--- config.mk ---
export PLATFORM = asap7
export DESIGN_NAME = pe_net_if
export DESIGN_NICKNAME = d
export VERILOG_FILES = /design/src/rtl/noc_pkg.sv /design/src/rtl/sync_fifo.sv /design/src/rtl/pe_net_if.sv
export SDC_FILE = /design/constraint.sdc
export NUM_CORES = 1
export LEC_CHECK = 0
export BUFFER_PORTS_ARGS = -buffer_cell BUFx2_ASAP7_75t_R
export CAP_MARGIN = 15
export CORE_UTILIZATION = 54
export CORNER = TC
export CTS_CLUSTER_DIAMETER = 50
export DETAILED_ROUTE_END_ITERATION = 10
export GPL_TIMING_DRIVEN = 0
export PLACE_DENSITY = 0.79
export SYNTH_ARGS = -nofsm -noshare
export SYNTH_HDL_FRONTEND = slang
export SYNTH_SLANG_ARGS = --single-unit
--- constraint.sdc ---
# times in ps, capacitances in fF
create_clock -name i_sclk -period 260 [get_ports i_sclk]
set_input_delay 13 -clock i_sclk [delete_from_list [all_inputs] [get_ports i_sclk]]
set_output_delay 13 -clock i_sclk [all_outputs]
set_load 10 [all_outputs]
--- src/rtl/noc_pkg.sv ---
// ----------------------------------------------------------------------------
// noc_pkg: shared BTree NoC flit layout helpers and default sizes.  Rev 1.0
// ----------------------------------------------------------------------------
`default_nettype none

package noc_pkg;

  localparam int DEF_DATA_WIDTH = 32;
  localparam int DEF_ADDR_WIDTH = 3;
  localparam int DEF_NUM_PE     = 8;

  // Flit = {dest address, payload}; the address sits directly above the payload.
  function automatic int addr_msb(input int data_width, input int addr_width);
    return data_width + addr_width - 1;
  endfunction

  function automatic int addr_lsb(input int data_width);
    return data_width;
  endfunction

  function automatic int data_msb(input int data_width);
    return data_width - 1;
  endfunction

  function automatic int data_lsb();
    return 0;
  endfunction

endpackage

`default_nettype wire

--- src/rtl/sync_fifo.sv ---
// ----------------------------------------------------------------------------
// sync_fifo: valid/ready FIFO with registered storage, no bypass.  Rev 1.0
// ----------------------------------------------------------------------------
`default_nettype none

module sync_fifo #(
  parameter int Width = 32,
  parameter int Depth = 4
) (
  input  logic             clk_i,
  input  logic             rst_ni,
  input  logic [Width-1:0] push_data_i,
  input  logic             push_valid_i,
  output logic             push_ready_o,
  output logic [Width-1:0] pop_data_o,
  output logic             pop_valid_o,
  input  logic             pop_ready_i
);

  localparam int PtrWidth = (Depth > 1) ? $clog2(Depth) : 1;
  localparam int CntWidth = $clog2(Depth) + 1;

  logic [Width-1:0]    mem_q [Depth];
  logic [PtrWidth-1:0] wr_ptr_q, wr_ptr_d;
  logic [PtrWidth-1:0] rd_ptr_q, rd_ptr_d;
  logic [CntWidth-1:0] count_q, count_d;
  logic                w_full;
  logic                w_empty;
  logic                w_push;
  logic                w_pop;

  assign w_full       = (count_q == CntWidth'(Depth));
  assign w_empty      = (count_q == '0);
  assign push_ready_o = !w_full;
  assign pop_valid_o  = !w_empty;
  assign pop_data_o   = mem_q[rd_ptr_q];
  assign w_push       = push_valid_i && !w_full;
  assign w_pop        = pop_ready_i && !w_empty;

  // Depth is a power of two, so pointers wrap by natural overflow.
  always_comb begin
    wr_ptr_d = wr_ptr_q;
    rd_ptr_d = rd_ptr_q;
    count_d  = count_q;
    if (w_push) wr_ptr_d = wr_ptr_q + PtrWidth'(1);
    if (w_pop)  rd_ptr_d = rd_ptr_q + PtrWidth'(1);
    case ({w_push, w_pop})
      2'b10:   count_d = count_q + CntWidth'(1);
      2'b01:   count_d = count_q - CntWidth'(1);
      default: count_d = count_q;
    endcase
  end

  always_ff @(posedge clk_i or negedge rst_ni) begin
    if (!rst_ni) begin
      wr_ptr_q <= '0;
      rd_ptr_q <= '0;
      count_q  <= '0;
    end else begin
      wr_ptr_q <= wr_ptr_d;
      rd_ptr_q <= rd_ptr_d;
      count_q  <= count_d;
    end
  end

  always_ff @(posedge clk_i) begin
    if (w_push) mem_q[wr_ptr_q] <= push_data_i;
  end

endmodule

`default_nettype wire

--- src/rtl/pe_net_if.sv ---
// ----------------------------------------------------------------------------
// pe_net_if: PE-side NoC endpoint with TX/RX FIFOs, address check, status.  Rev 1.0
// ----------------------------------------------------------------------------
`default_nettype none

module pe_net_if
  import noc_pkg::*;
#(
  parameter int DataWidth = DEF_DATA_WIDTH,
  parameter int AddrWidth = DEF_ADDR_WIDTH,
  parameter int MyAddr    = 0,
  parameter int FifoDepth = 4,
  parameter int CntWidth  = 16
) (
  input  logic                           i_sclk,
  input  logic                           i_reset,
  input  logic [DataWidth-1:0]           i_tx_data,
  input  logic [AddrWidth-1:0]           i_tx_dest,
  input  logic                           i_tx_valid,
  output logic                           o_tx_ready,
  output logic [DataWidth+AddrWidth-1:0] o_noc_data,
  output logic                           o_noc_data_valid,
  input  logic                           i_noc_data_ready,
  input  logic [DataWidth+AddrWidth-1:0] i_noc_data,
  input  logic                           i_noc_data_valid,
  output logic                           o_noc_data_ready,
  output logic [DataWidth-1:0]           o_rx_data,
  output logic                           o_rx_valid,
  input  logic                           i_rx_ready,
  output logic [CntWidth-1:0]            o_tx_count,
  output logic [CntWidth-1:0]            o_rx_count,
  output logic                           o_err_misroute,
  output logic                           o_err_self
);

  localparam int FlitWidth = DataWidth + AddrWidth;
  localparam int AddrMsb   = addr_msb(DataWidth, AddrWidth);
  localparam int AddrLsb   = addr_lsb(DataWidth);
  localparam int DataMsb   = data_msb(DataWidth);
  localparam int DataLsb   = data_lsb();
  localparam logic [AddrWidth-1:0] OwnAddr = AddrWidth'(MyAddr);

  logic [FlitWidth-1:0] w_tx_flit;
  logic [AddrWidth-1:0] w_rx_addr;
  logic [DataWidth-1:0] w_rx_payload;
  logic                 w_tx_to_self;
  logic                 w_tx_push_valid;
  logic                 w_tx_self;
  logic                 w_noc_tx_xfer;
  logic                 w_rx_addr_ok;
  logic                 w_rx_push_valid;
  logic                 w_rx_push;
  logic                 w_rx_misroute;

  logic [CntWidth-1:0]  tx_count_q, tx_count_d;
  logic [CntWidth-1:0]  rx_count_q, rx_count_d;
  logic                 err_misroute_q, err_misroute_d;
  logic                 err_self_q, err_self_d;

  always_comb begin
    w_tx_flit                  = '0;
    w_tx_flit[AddrMsb:AddrLsb] = i_tx_dest;
    w_tx_flit[DataMsb:DataLsb] = i_tx_data;
  end

  assign w_rx_addr    = i_noc_data[AddrMsb:AddrLsb];
  assign w_rx_payload = i_noc_data[DataMsb:DataLsb];

  // Self-addressed requests still complete the PE handshake, but never reach the FIFO.
  assign w_tx_to_self    = (i_tx_dest == OwnAddr);
  assign w_tx_push_valid = i_tx_valid && !w_tx_to_self;
  assign w_tx_self       = i_tx_valid && o_tx_ready && w_tx_to_self;
  assign w_noc_tx_xfer   = o_noc_data_valid && i_noc_data_ready;

  assign w_rx_addr_ok    = (w_rx_addr == OwnAddr);
  assign w_rx_push_valid = i_noc_data_valid && w_rx_addr_ok;
  assign w_rx_push       = i_noc_data_valid && o_noc_data_ready && w_rx_addr_ok;
  assign w_rx_misroute   = i_noc_data_valid && o_noc_data_ready && !w_rx_addr_ok;

  sync_fifo #(
    .Width (FlitWidth),
    .Depth (FifoDepth)
  ) u_tx_fifo (
    .clk_i        (i_sclk),
    .rst_ni       (i_reset),
    .push_data_i  (w_tx_flit),
    .push_valid_i (w_tx_push_valid),
    .push_ready_o (o_tx_ready),
    .pop_data_o   (o_noc_data),
    .pop_valid_o  (o_noc_data_valid),
    .pop_ready_i  (i_noc_data_ready)
  );

  sync_fifo #(
    .Width (DataWidth),
    .Depth (FifoDepth)
  ) u_rx_fifo (
    .clk_i        (i_sclk),
    .rst_ni       (i_reset),
    .push_data_i  (w_rx_payload),
    .push_valid_i (w_rx_push_valid),
    .push_ready_o (o_noc_data_ready),
    .pop_data_o   (o_rx_data),
    .pop_valid_o  (o_rx_valid),
    .pop_ready_i  (i_rx_ready)
  );

  always_comb begin
    tx_count_d     = tx_count_q;
    rx_count_d     = rx_count_q;
    err_misroute_d = err_misroute_q;
    err_self_d     = err_self_q;
    if (w_noc_tx_xfer) tx_count_d     = tx_count_q + CntWidth'(1);
    if (w_rx_push)     rx_count_d     = rx_count_q + CntWidth'(1);
    if (w_rx_misroute) err_misroute_d = 1'b1;
    if (w_tx_self)     err_self_d     = 1'b1;
  end

  always_ff @(posedge i_sclk or negedge i_reset) begin
    if (!i_reset) begin
      tx_count_q     <= '0;
      rx_count_q     <= '0;
      err_misroute_q <= 1'b0;
      err_self_q     <= 1'b0;
    end else begin
      tx_count_q     <= tx_count_d;
      rx_count_q     <= rx_count_d;
      err_misroute_q <= err_misroute_d;
      err_self_q     <= err_self_d;
    end
  end

  assign o_tx_count     = tx_count_q;
  assign o_rx_count     = rx_count_q;
  assign o_err_misroute = err_misroute_q;
  assign o_err_self     = err_self_q;

endmodule

`default_nettype wire

==> metrics.md, run 1 <==
| Metric | Value |
|---|---|
| Normalized max-slew margin | `30.21%` |
| Cell variety after synth | `34` |
| Proportion of synthesized chip area in sequential cells | `43.68%` |
| Top area cells in the synthesized netlist | `DFFHQNx1_ASAP7_75t_R (35%), AO21x1_ASAP7_75t_R (10%), AOI21x1_ASAP7_75t_R (8.8%)` |
| Number of vias per cell | `7.697` |
| Critical path launch point type | `register` |
| Status | `finished with violations` |
| Remaining antenna violation count after routing | `0` |
| Arrival time reported for the critical path endpoint | `approximately 330 ps` |
| Clock tree from TritonCTS | `built` |
| RR Startpoint | `u_tx_fifo.count_q[0]` |
| Critical hold path startpoint | `i_noc_data[28]` |
| Buffer depth of the longest clock path | `3` |
| Worst setup path class | `register to output port` |
| Total number of nets in the final design | `about 2400` |
| Classification of the worst-slack hold path | `input port to register` |
| DIE AREA | `493.2 sq um` |
| DR vias | `19560` |
| Max-slew violations | `0` |
| Leakage | `283.8 nW` |
| M4 WL | `949 um` |
| Total area of sequential cells | `96.34 sq um` |
| Data required time at the worst endpoint | `247 ps` |
| Most repeated library cell on the critical path | `BUFx3_ASAP7_75t_R` |
| Maximum achievable frequency | `2877 MHz` |
| Maximum single-stage delay on the critical path | `~60 ps` |
| Highest fanout seen on the critical path | `10` |
| Chip Width | `approximately 22 um` |
| Fraction of layout instances using a drive strength above 1 | `46.43%` |
| Total inserted antenna cells | `0` |
| Worst Slack Setup Final | `-87.62 ps` |
| FF-to-FF path depth | `9` |
| Power density over the cells | `35760 mW/mm^2` |
| Share of synthesized registers carrying an async set or reset | `between 15 and 20%` |
| Number of sinks on the clock net | `316` |
| Die height | `between 20 and 25 um` |
| Area taken by multi-input logic gates | `104.1 sq um` |
| Total gr overflow | `0` |
| Overall power after layout | `10.83 mW` |
| Number of fill cells | `1530` |
| DP Wirelength | `3.568 mm` |
| Cell taking the most area after synthesis | `DFFHQNx1_ASAP7_75t_R` |
| Number of flip-flops and latches in the synthesized netlist | `~320` |
| Clock skew | `between 9 and 10 ps` |
| Wire length reported by the detailed router | `6.480 mm` |
| Nature of the critical path endpoint | `output port` |
| Syn Inst Count | `1684` |
| Ordered list of cells on the worst path | `BUFx6f > BUFx3 > NAND2x1 > OA211x2 > AO21x1 > BUFx3` |
| Clk Latency, worst-skew pair | `103 ps` |
| Drt wl/cell | `approximately 2.6 um` |
| Clk slew on worst S/H paths | `16 ps` |
| Vias in the first global route | `between 15000 and 20000` |
| DR DRC count | `0` |
| Number of design-rule violations left by the first detailed-router iteration | `around 400` |
| First-pass GRT wire length | `9.029 mm` |
| Port Buf Inserts | `180` |
| Instance area at placement | `approximately 240 sq um` |
| Detailed Routing Iterations Pass 1 | `5` |
| Setup repair after global routing missed its margin | `yes` |
| Cell with the most instances after synthesis | `DFFHQNx1_ASAP7_75t_R` |
| Deepest level of the CTS H-tree | `2` |
| Violations in the final reports | `setup timing` |
| CP max stage cell | `DFFASRHQNx1_ASAP7_75t_R` |
| Count of final hold-check violations | `0` |
| Final cell area excluding filler cells | `302.9 sq um` |
| Post-Syn Area | `220.6 sq um` |
| Final setup viols | `366` |
| Worst slew pin tran | `223.3 ps` |
| Final weighted congestion in routability-driven placement | `approximately 0.57` |
| Row Count | `74` |
| # IOs | `between 150 and 200` |
| CTS buffer count | `39` |
| Root buffer cell | `BUFx4_ASAP7_75t_R` |
| Pin count of the biggest net entering global routing | `49` |
| Count of cells along the worst hold path | `6` |
| Worst Setup SP | `u_tx_fifo.rd_ptr_q[0]` |
| Layout overhead on the synthesized area | `37.34%` |
| Syn Area/Cell | `0.1310 sq um` |
| Worst Hold Slack | `5.468 ps` |
| Area of the core region | `around 400 sq um` |
| Starting utilization of the core area | `a little over half` |
| Proportion of netlist area held by the largest area contributor | `35.43%` |
| Wire length on M2 | `2.029 mm` |
| Most instantiated cells after synthesis | `DFFHQNx1_ASAP7_75t_R (268), AO21x1_ASAP7_75t_R (252), INVx1_ASAP7_75t_R (213), AOI21x1_ASAP7_75t_R (167), NAND2x1_ASAP7_75t_R (108)` |
| Detail Route M3 WL | `3.204 mm` |
| Clock period minus final worst setup slack | `347.6 ps` |
| Dominant register cell in the synthesized netlist | `DFFHQNx1_ASAP7_75t_R` |
| Maximum VDD drop | `14.20 mV` |
| Max Cap Violations | `0` |
| Final period util | `133.7%` |
| Yosys warning total | `1` |
| GRT Total Usage | `between 10% and 20%` |
[worst paths after layout]
kind / end / slack (ps)
worst min-delay path: u_rx_fifo.mem_q[2][28] / 5
worst min register to register: u_tx_fifo.mem_q[1][3] / 65
min in group asynchronous: o_tx_count[10] / 12
max in group asynchronous: u_rx_fifo.count_q[1] / 193
worst max-delay path: o_noc_data[2] / -88
worst max register to register: u_tx_fifo.mem_q[1][29] / -38
[layout make-up]
type	count	share of cell area, %
multi-input cells	1017	34.35
flip-flops and latches	316	31.81
repair buffers	602	18.72
plain buffers	133	6.570
clock buffers	64	3.326
inverters	213	3.100
well taps	148	1.425
tie cells	48	0.6931
[cell usage in the layout (no fill, tap or decap), drive strengths merged]
cell         n
AND2        20
AND3        72
AND4         1
AO21       342
AO211        1
AOI21      167
AOI211       2
BUF        799
DFFASRHQN   48
DFFHQN     268
INV        213
NAND2      110
NAND3        2
NOR2        37
OA21        72
OA211       69
OAI21        6
OR2          4
OR3         16
OR4         52
OR5          6
TIEHI       48
XNOR2       37
XOR2         1
[metal layers]
layer | GRT usage [%] | vias up | part of all wire, %
M1 | - | 6987 | -
M2 | 32.44 | 10360 | 31
M3 | 30.29 | 1903 | 49
M4 | 3.526 | 296 | 15
M5 | 4.077 | 9 | 4.4
M6 | 0 | 3 | 0.077
M7 | 0 | - | 0.046
[kinds of logic after synthesis]
group	Yosys count	synth area share, %
and+or+nand+nor	320	13.30
AOI/OAI and AO/OA	659	30.55
buffers and inverters	350	9.665
DFF	316	43.68
other	1	0.01983
xor gates and xnor gates	38	2.776
[report_power, final]
part	internal, mW	switching (mW)
logic	2.94	3.49
registers	2.65	0.491
clock network	0.730	0.533
[sequential cells by signal (all words and copies together), names as in the netlist, 3 cells and up]
| name | flops |
|---|---|
| u_rx_fifo.count_q | 3 |
| o_rx_count | 16 |
| u_rx_fifo.mem_q | 128 |
| u_tx_fifo.count_q | 3 |
| o_tx_count | 16 |
| u_tx_fifo.mem_q | 140 |
[worst max-delay path: cells and delay by family, from the launching register on]
family	cells	cell delay [ps]
compound gates	2	60
buf+inv	3	92
flops	1	60
simple gates	1	14
[per-stage QoR]
stage / std cells / util, % / TNS, ps / worst slack, ps
2_1_floorplan: 1731 / - / -78.42 / -6.693
3_5_place_dp: 2059 / 59.67 / -4671 / -34.07
4_1_cts: 2473 / 71.90 / -9119 / -82.68
3_3_place_gp: 2059 / 59.67 / -3670 / -31.52
6_report: 2541 / 75.27 / -11272 / -87.62
5_1_grt: 2541 / 75.27 / -14496 / -99.00
[repair_timing]
| action | in CTS | in global routing |
|---|---|---|
| gates resized for setup | 397 | 191 |
| setup buffers | 29 | 40 |
| hold endpoints to repair | 330 | 15 |
| hold buffers | 296 | 8 |
| endpoints found under the setup margin | 358 | 385 |
| pin swaps | 67 | 114 |
| cloned | 27 | 25 |
No activity file was read; power rests on OpenSTA's default activity.
==> run 2: changes to the inputs <==
--- a/config.mk
+++ b/config.mk
@@ -5,13 +5,14 @@
 export SDC_FILE = /design/constraint.sdc
 export NUM_CORES = 1
 export LEC_CHECK = 0
+export ABC_AREA = 1
 export BUFFER_PORTS_ARGS = -buffer_cell BUFx2_ASAP7_75t_R
 export CAP_MARGIN = 15
 export CORE_UTILIZATION = 54
 export CORNER = TC
 export CTS_CLUSTER_DIAMETER = 50
 export DETAILED_ROUTE_END_ITERATION = 10
-export GPL_TIMING_DRIVEN = 0
+export GPL_TIMING_DRIVEN = 1
 export PLACE_DENSITY = 0.79
 export SYNTH_ARGS = -nofsm -noshare
 export SYNTH_HDL_FRONTEND = slang
==> run 2 against run 1 <==
Against the previous run: the flow still finishes with violations (setup timing); clock power is 6% lower; highest routed layer is now M5; sequential share of layout area is 0.54 points lower; setup slack better by 4.9 ps; total power is 6.6% lower; first-iteration DRC count is 38% lower; cell area is 1.7% higher; clock skew is 2.1 ps lower; critical path depth is 1 lower.
==> metrics.md, run 2 <==
| Metric | Value |
|---|---|
| Most used cells in the layout excluding fill and tap cells | `BUFx2_ASAP7_75t_R (410), OAI21x1_ASAP7_75t_R (278), AO21x1_ASAP7_75t_R (274)` |
| Fraction of layout instances using a drive strength above 1 | `47.87% (+1.4 points)` |
| Number of fill cells | `1429 (-6.6%)` |
| Classification of the worst-slack hold path | `input port to register` |
| Flip-flop count of the largest register, all copies and words added | `140 (unchanged)` |
| Maximum achievable frequency | `2918 MHz (+1.4%)` |
| Proportion of netlist area held by the largest area contributor | `36.61% (+1.2 points)` |
| Normalized max-slew margin | `59.71% (+29 points)` |
| Data required time at the worst endpoint | `247 ps (about the same)` |
| Deepest level of the CTS H-tree | `2 (unchanged)` |
| Yosys warning total | `1 (unchanged)` |
| Post-Syn Area | `213.5 sq um (-3.2%)` |
| Arrival time reported for the critical path endpoint | `330 ps (-5 ps)` |
| Number of flip-flops and latches in the synthesized netlist | `316 (unchanged)` |
| Reg with most FFs | `u_tx_fifo.mem_q` |
| # IOs | `181 (unchanged)` |
| Max-slew violations | `0 (unchanged)` |
| Setup repair after global routing missed its margin | `yes` |
| Share of total power in sequential cells | `32.1% (+3.1 points)` |
| Row Count | `73 (-1.4%)` |
| Chip Width | `21.88 um (-1.5%)` |
| Worst Slack Setup Final | `-82.72 ps (+4.901 ps)` |
| Buffer depth of the longest clock path | `3 (unchanged)` |
| Maximum VDD drop | `12.27 mV (-14%)` |
| Total inserted antenna cells | `0 (unchanged)` |
| Final weighted congestion in routability-driven placement | `0.5377 (-5.9%)` |
| Power density over the cells | `32820 mW/mm^2 (-8.2%)` |
| Psw | `4.230 mW (-6.2%)` |
| Cell-internal power | `5.883 mW (-6.9%)` |
| Number of vias per cell | `7.181 (-6.7%)` |
| Top area cells in the synthesized netlist | `DFFHQNx1_ASAP7_75t_R (37%), OAI21x1_ASAP7_75t_R (15%), NAND2x1_ASAP7_75t_R (15%)` |
| Remaining antenna violation count after routing | `0 (unchanged)` |
| Worst setup path class | `register to output port` |
| Total number of nets in the final design | `2282 (-6.7%)` |
| Root buffer cell | `BUFx4_ASAP7_75t_R` |
| Clk slew on worst S/H paths | `17 ps (about the same)` |
| Cell variety after synth | `31 (-8.8%)` |
| Leading cell type in the layout, fill and taps excluded | `BUFx2_ASAP7_75t_R` |
| Final setup viols | `286 (-22%)` |
| Total gr overflow | `0 (unchanged)` |
| Switching part of the total power | `41.83% (+0.19 points)` |
| Highest fanout seen on the critical path | `32 (+22)` |
| Proportion of synthesized chip area in sequential cells | `45.13% (+1.5 points)` |
| Post-route core utilization | `78.87% (+3.6 points)` |
| Share of synthesized registers carrying an async set or reset | `15.19% (unchanged)` |
| Clock period minus final worst setup slack | `342.7 ps (-4.901 ps)` |
| Cell taking the most area after synthesis | `DFFHQNx1_ASAP7_75t_R` |
| Critical path launch point type | `register` |
| Worst slew pin tran | `128.9 ps (-94.38 ps)` |
| Clock network fraction of total power | `11.7% (about the same)` |
| DR DRC count | `0 (unchanged)` |
| Port Buf Inserts | `180 (unchanged)` |
| Drt wl/cell | `2.327 um (-8.7%)` |
| Violations in the final reports | `setup timing` |
| Leakage | `314.1 nW (+11%)` |
| Syn Inst Count | `1514 (-10%)` |
| Dominant register cell in the synthesized netlist | `DFFHQNx1_ASAP7_75t_R` |
| Clock skew | `6.875 ps (-2.138 ps)` |
| Starting utilization of the core area | `54.65% (-0.16 points)` |
| DIE AREA | `478.8 sq um (-2.9%)` |
| Nature of the critical path endpoint | `output port` |
| Wire length reported by the detailed router | `5.537 mm (-15%)` |
| CTS buffer count | `40 (+2.6%)` |
| Max Cap Violations | `0 (unchanged)` |
| Detailed Routing Iterations Pass 1 | `4 (-1)` |
| GRT Total Usage | `12.24% (-2.2 points)` |
| First-pass GRT wire length | `7.749 mm (-14%)` |
| Cell count after placement | `1888 (-8.3%)` |
| Final cell count without fillers | `2379 (-6.4%)` |
| Area of the core region | `390.6 sq um (-2.9%)` |
| Largest registers | `u_tx_fifo.mem_q x140, u_rx_fifo.mem_q x128` |
| Clk Latency, worst-skew pair | `100 ps (-2 ps)` |
| Vias in the first global route | `15740 (-9.6%)` |
| Most instantiated cells after synthesis | `NAND2x1_ASAP7_75t_R (359), OAI21x1_ASAP7_75t_R (278), AO21x1_ASAP7_75t_R (274), DFFHQNx1_ASAP7_75t_R (268), INVx1_ASAP7_75t_R (56)` |
| Layout overhead on the synthesized area | `44.33%` |
| Count of final hold-check violations | `0 (unchanged)` |
| Die height | `21.88 um (-1.5%)` |
| Cell with the most instances after synthesis | `NAND2x1_ASAP7_75t_R` |
| Clock tree from TritonCTS | `built` |
| Pin count of the biggest net entering global routing | `38 (-22%)` |
| Number of sinks on the clock net | `316 (unchanged)` |
| Portion of total power attributed to combinational logic | `56.2% (-3.1 points)` |
| Final period util | `131.8% (-1.9 points)` |
| Number of design-rule violations left by the first detailed-router iteration | `242 (-38%)` |
| DP Wirelength | `2.813 mm (-21%)` |
| Syn Area/Cell | `0.1410 sq um (+7.7%)` |
| DR vias | `17080 (-13%)` |
| Status | `finished with violations` |
run 2: path summary, 6_finish.rpt:
path | from | endpoint | slack (ps) | cells past startpoint
worst min-delay path | i_noc_data[3] | u_rx_fifo.mem_q[1][3] | 8 | 7
worst max-delay path | u_rx_fifo.rd_ptr_q[1] | o_rx_data[19] | -83 | 5
max in group asynchronous | i_reset | u_tx_fifo.rd_ptr_q[0] | 174 | 8
worst min register to register | u_tx_fifo.mem_q[3][16] | u_tx_fifo.mem_q[3][16] | 50 | 1
worst max register to register | u_tx_fifo.count_q[1] | u_tx_fifo.mem_q[3][28] | -38 | 10
min in group asynchronous | i_reset | u_rx_fifo.count_q[1] | 22 | 8
run 2: stage by stage:
stage | worst slack (ps) | hold slack [ps] | setup TNS, ps | total power [mW] | instance area (sq um)
after global placement | -10.19 | 37.35 | -428.7 | 7.595 | 238.1
after global routing | -92.15 | 2.788 | -11635 | 10.36 | 308.1
after detailed placement | -15.55 | 38.36 | -784.4 | 7.651 | 238.1
after floorplan | -23.85 | -8.163 | -4164 | 6.885 | 222.3
after CTS | -78.98 | 1.037 | -7337 | 9.757 | 287.2
final | -82.72 | 8.017 | -8613 | 10.11 | 308.1
run 2: layer usage:
| layer | wire length [um] | track usage (%) | share of wire [%] |
|---|---|---|---|
| M2 | 1848 | 27.30 | 33 |
| M3 | 2867 | 26.09 | 52 |
| M4 | 625 | 3.214 | 11 |
| M5 | 196 | 2.896 | 3.5 |
| M6 | 0 | 0 | 0 |
| M7 | 0 | 0 | 0 |
run 2: timing repair:
| action | 4_1_cts | 5_1_grt |
|---|---|---|
| setup buffers | 29 | 50 |
| gates resized for setup | 377 | 236 |
| cloned | 25 | 31 |
| setup endpoints to repair | 217 | 313 |
| hold buffers | 293 | 0 |
| hold endpoints to repair | 350 | 0 |
| pin swaps | 43 | 40 |
run 2: layout make-up:
| cell class | instances | area, sq um | share of cell area [%] |
|---|---|---|---|
| Clock buffer | 66 | 9.273 | 3.010 |
| Clock inverter | 3 | 0.2187 | 0.07099 |
| Inverter | 60 | 3.120 | 1.013 |
| Multi-Input combinational cell | 1040 | 116.6 | 37.84 |
| Sequential cell | 316 | 96.34 | 31.27 |
| Tap cell | 146 | 4.257 | 1.382 |
| Tie cell | 48 | 2.100 | 0.6815 |
| Timing Repair Buffer | 700 | 76.20 | 24.73 |
run 2: power by group through the flow:
stage	Sequential (mW)	Combinational [mW]	Clock, mW
after floorplan	3.22	3.66	0
after global placement	3.25	4.34	0
after detailed placement	3.27	4.38	0
after CTS	3.22	5.36	1.18
after global routing	3.28	5.85	1.23
final	3.25	5.68	1.18
run 2: logic make-up (layout without fill, tap and decap cells):
group / count (synthesis) / count (layout) / synth area share [%]
AO/OA/AOI/OAI: 568 / 568 / 27.26
flip-flops: 316 / 316 / 45.13
XOR/XNOR: 31 / 31 / 2.329
AND/OR/NAND/NOR: 438 / 441 / 18.52
buffers and inverters: 160 / 829 / 6.735
other: 1 / 48 / 0.02049
run 2: worst max-delay path, cell delays in order, from the launching register on:
cell and delay, ps:
DFFASRHQNx1_ASAP7_75t_R 66, BUFx4f_ASAP7_75t_R 35, BUFx6f_ASAP7_75t_R 33, AO21x1_ASAP7_75t_R 36
NAND2x1_ASAP7_75t_R 18, BUFx6f_ASAP7_75t_R 25
==> run 3: changes to the inputs <==
--- a/config.mk
+++ b/config.mk
@@ -8,12 +8,13 @@
 export ABC_AREA = 1
 export BUFFER_PORTS_ARGS = -buffer_cell BUFx2_ASAP7_75t_R
 export CAP_MARGIN = 15
-export CORE_UTILIZATION = 54
+export CORE_UTILIZATION = 40
 export CORNER = TC
 export CTS_CLUSTER_DIAMETER = 50
 export DETAILED_ROUTE_END_ITERATION = 10
 export GPL_TIMING_DRIVEN = 1
-export PLACE_DENSITY = 0.79
 export SYNTH_ARGS = -nofsm -noshare
 export SYNTH_HDL_FRONTEND = slang
+export SYNTH_HIERARCHICAL = 1
+export SYNTH_MINIMUM_KEEP_SIZE = 0
 export SYNTH_SLANG_ARGS = --single-unit
==> constraint.sdc (replaced) <==
# times in ps, capacitances in fF
create_clock -name i_sclk -period 290 [get_ports i_sclk]
set_input_delay 14.5 -clock i_sclk [delete_from_list [all_inputs] [get_ports i_sclk]]
set_output_delay 14.5 -clock i_sclk [all_outputs]
set_load 10 [all_outputs]
==> run 3 against run 2 <==
Against the previous run: the run still ends with setup timing unresolved; core utilization is 28 points lower; critical path depth is 1 higher; combinational power is 9.3% lower; flip-flop and latch count stayed put; clock power is 9% lower; total power is 10% lower; cell area is 12% lower; sequential share of layout area is 4.3 points higher; die area is 31% higher.
==> metrics.md, run 3 <==
| Metric | Value |
|---|---|
| Proportion of netlist area held by the largest area contributor | `36.76% (+0.15 points)` |
| Data required time at the worst endpoint | `276 ps (+29 ps)` |
| Most instantiated cells after synthesis | `AO21x1_ASAP7_75t_R (506), DFFHQNx1_ASAP7_75t_R (268), NOR2x1_ASAP7_75t_R (234), NAND2x1_ASAP7_75t_R (101), INVx1_ASAP7_75t_R (82)` |
| Area taken by multi-input logic gates | `102.5 sq um (-12%)` |
| Worst reg2reg setup slack | `13 ps (+51 ps)` |
| Pin count of the biggest net entering global routing | `49 (+29%)` |
| Number of flip-flops and latches in the synthesized netlist | `316 (unchanged)` |
| Highest fanout seen on the critical path | `12 (-63%)` |
| Row Count | `85 (+16%)` |
| Classification of the worst-slack hold path | `input port to register` |
| Count of final hold-check violations | `0 (unchanged)` |
| Top area cells in the synthesized netlist | `DFFHQNx1_ASAP7_75t_R (37%), AO21x1_ASAP7_75t_R (21%), NOR2x1_ASAP7_75t_R (9.6%)` |
| CP max stage cell | `DFFASRHQNx1_ASAP7_75t_R` |
| RR Startpoint | `u_rx_fifo/count_q[0]` |
| Max Cap Violations | `0 (unchanged)` |
| Final setup viols | `67 (-77%)` |
| FF-to-FF path depth | `8 (-2)` |
| Total area of sequential cells | `96.34 sq um (unchanged)` |
| Share of total power in sequential cells | `31.4% (-0.7 points)` |
| Switching part of the total power | `41.22% (-0.61 points)` |
| DR vias | `15560 (-8.9%)` |
| Leakage | `224.0 nW (-29%)` |
| Yosys warning total | `34 (+33)` |
| Wire length on M2 | `2.108 mm (+14%)` |
| Worst slew pin tran | `227.0 ps (+98.04 ps)` |
| Setup repair after global routing missed its margin | `yes` |
| Wire length reported by the detailed router | `4.894 mm (-12%)` |
| Most used cells in the layout excluding fill and tap cells | `AO21x1_ASAP7_75t_R (506), BUFx2_ASAP7_75t_R (434), DFFHQNx1_ASAP7_75t_R (268)` |
| Die height | `25.06 um (+15%)` |
| Normalized max-slew margin | `29.07% (-31 points)` |
| DIE AREA | `627.8 sq um (+31%)` |
| CTS buffer count | `19 (-53%)` |
| Port Buf Inserts | `180 (unchanged)` |
| Fraction of layout instances using a drive strength above 1 | `34.38% (-13 points)` |
| Proportion of synthesized chip area in sequential cells | `45.31% (+0.18 points)` |
| Syn Area/Cell | `0.1350 sq um (-4.3%)` |
| Count of cells along the worst hold path | `5 (-2)` |
| Cell variety after synth | `30 (-3.2%)` |
| Flip-flop count of the largest register, all copies and words added | `140 (unchanged)` |
| Violations in the final reports | `setup timing` |
| Reg with most FFs | `u_tx_fifo/mem_q` |
| Number of sinks on the clock net | `316 (unchanged)` |
| Total number of nets in the final design | `2189 (-4.1%)` |
| Syn Inst Count | `1575 (+4.0%)` |
| Ordered list of cells on the worst path | `BUFx3 > BUFx4f > AO21x1 > AO21x1 > NAND2x1 > BUFx4f` |
| Final period util | `114.6%` |
| DR DRC count | `0 (unchanged)` |
| Portion of total power attributed to combinational logic | `56.8% (+0.6 points)` |
| Status | `finished with violations` |
| Worst setup path class | `register to output port` |
| Clock tree from TritonCTS | `built` |
| Deepest level of the CTS H-tree | `1 (-1)` |
| Chip Width | `25.06 um (+15%)` |
| Clk Latency, worst-skew pair | `93 ps (-7 ps)` |
| Cell-internal power | `5.328 mW (-9.4%)` |
| Root buffer cell | `BUFx8_ASAP7_75t_R` |
| Vias in the first global route | `14990 (-4.8%)` |
| Maximum achievable frequency | `approximately 3000 MHz` |
| Complex-gate fraction of the synthesized area | `27.16% (-0.097 points)` |
| Dominant register cell in the synthesized netlist | `DFFHQNx1_ASAP7_75t_R` |
| Adder-cell share of the synthesized area | `0% (unchanged)` |
| Number of design-rule violations left by the first detailed-router iteration | `292 (+21%)` |
| Share of synthesized registers carrying an async set or reset | `15.19% (unchanged)` |
| Clock network fraction of total power | `11.8% (about the same)` |
| Critical path launch point type | `register` |
| Maximum VDD drop | `9.227 mV (-25%)` |
| Clock skew | `12.24 ps (+5.362 ps)` |
| Overall power after layout | `9.065 mW (-10%)` |
| Worst Slack Setup Final | `-42.36 ps (+40.37 ps)` |
| Max-slew violations | `0 (unchanged)` |
| Post-route core utilization | `51.24% (-28 points)` |
| Critical hold path startpoint | `i_noc_data[23]` |
| Total gr overflow | `0 (unchanged)` |
| Final weighted congestion in routability-driven placement | `0.5397 (+0.37%)` |
| First-pass GRT wire length | `7.605 mm (-1.9%)` |
| DP Wirelength | `2.812 mm (about the same)` |
| Worst Hold End | `u_rx_fifo/mem_q[1][23]` |
| Detailed Routing Iterations Pass 1 | `4 (unchanged)` |
| Nature of the critical path endpoint | `output port` |
| Number of vias per cell | `6.778 (-5.6%)` |
| Layout overhead on the synthesized area | `27.24%` |
| Clk slew on worst S/H paths | `17 ps (about the same)` |
| Cell taking the most area after synthesis | `DFFHQNx1_ASAP7_75t_R` |
| Remaining antenna violation count after routing | `0 (unchanged)` |
| Largest registers | `u_tx_fifo/mem_q x140, u_rx_fifo/mem_q x128` |
| Starting utilization of the core area | `40.27% (-14 points)` |
| # IOs | `181 (unchanged)` |
| Leading cell type in the layout, fill and taps excluded | `AO21x1_ASAP7_75t_R` |
| M4 WL | `393 um (-37%)` |
| Clock period minus final worst setup slack | `about 330 ps` |
| Arrival time reported for the critical path endpoint | `318 ps (-12 ps)` |
| Buffer depth of the longest clock path | `3 (unchanged)` |
| Reg2Reg Capture Point | `o_rx_count[4]` |
| Parity-gate share of the synthesized area counting xor and xnor cells | `2.853% (+0.52 points)` |
| Detail Route M3 WL | `2.278 mm (-21%)` |
| GRT Total Usage | `9.310% (-2.9 points)` |
| Drt wl/cell | `2.132 um (-8.4%)` |
| Number of fill cells | `2576 (+80%)` |
| Dominant combinational cell family by area after synthesis | `compound AO/OA/AOI/OAI gates` |
| Power density over the cells | `33510 mW/mm^2 (+2.1%)` |
| Area of the core region | `527.9 sq um (+35%)` |
| Maximum single-stage delay on the critical path | `64 ps (about the same)` |
| Total inserted antenna cells | `0 (unchanged)` |
| Cell with the most instances after synthesis | `AO21x1_ASAP7_75t_R` |
| Psw | `3.737 mW (-12%)` |
| Post-Syn Area | `212.6 sq um (-0.40%)` |
| Fraction of the mapped netlist area in simple logic gates | `18.12% (-0.40 points)` |
==> run 3: how the worst max path moves through the flow <==
stage	startpoint	to	depth (start not counted)	slack, ps
final	u_tx_fifo/rd_ptr_q[1]	o_noc_data[25]	6	-42
after global routing	u_tx_fifo/rd_ptr_q[1]	o_noc_data[12]	6	-54
after CTS	u_tx_fifo/rd_ptr_q[1]	o_noc_data[15]	6	-39
after detailed placement	u_tx_fifo/count_q[0]	u_tx_fifo/mem_q[1][11]	6	-0.3
after global placement	u_tx_fifo/count_q[0]	u_tx_fifo/mem_q[1][11]	6	5
after floorplan	u_rx_fifo/count_q[2]	o_rx_count[4]	8	-3
==> run 3: per-layer routing <==
layer	global-route usage, %	part of all wire [%]
M6	0	0
M3	18.65	47
M5	1.688	2.3
M4	2.080	8.0
M2	22.85	43
M7	0	0
==> run 3: repair_timing <==
action,CTS,global route
endpoints found under the hold margin,344,0
cloned,13,3
pin swaps,32,9
setup buffers,6,7
hold buffers,320,0
resized for setup,246,15
setup endpoints to repair,68,148
==> run 3: cell families (layout without fill, tap and decap cells) <==
| group | after synthesis | after routing |
|---|---|---|
| xor gates and xnor gates | 37 | 37 |
| other | 3 | 48 |
| DFF | 316 | 316 |
| and+or+nand+nor | 402 | 402 |
| buffers and inverters | 191 | 697 |
| AOI/OAI and AO/OA | 626 | 626 |
==> run 3: layout make-up <==
cell class                 count  area share, %
timing repair buffer         574          19.12
tap                          170          1.832
inverter                      89          1.552
multi-input combinational   1065          37.88
tie                           48         0.7761
clock inverter                 6         0.3180
sequential                   316          35.61
clock buffer                  28          2.916
==> run 3: power by group through the flow <==
stage / logic (mW) / clock network, mW / registers (mW)
after floorplan: 3.77 / 0 / 2.84
after global placement: 4.33 / 0 / 2.89
after detailed placement: 4.35 / 0 / 2.89
after CTS: 5.10 / 1.08 / 2.85
after global routing: 5.34 / 1.12 / 2.88
final: 5.15 / 1.07 / 2.84
==> run 3: through the flow <==
stage | setup WS (ps) | hold WS (ps) | TNS (ps) | cell area (sq um) | std cells
floorplan | -2.793 | -6.663 | -2.793 | 214.7 | 1620
global placement | 5.482 | 42.81 | 0 | 228.4 | 1913
detailed placement | -0.2773 | 43.19 | -0.2773 | 228.4 | 1913
CTS | -39.47 | 0.009846 | -2274 | 268.9 | 2286
global route | -54.47 | 0.1574 | -3216 | 270.5 | 2296
finish | -42.36 | 3.063 | -2363 | 270.5 | 2296
==> run 3: critical path, delay by kind of cell, from the launching register on <==
family	cells	cell delay [ps]
flip-flops	1	64
AO/OA/AOI/OAI	2	51
buffers and inverters	3	92
AND/OR/NAND/NOR	1	16
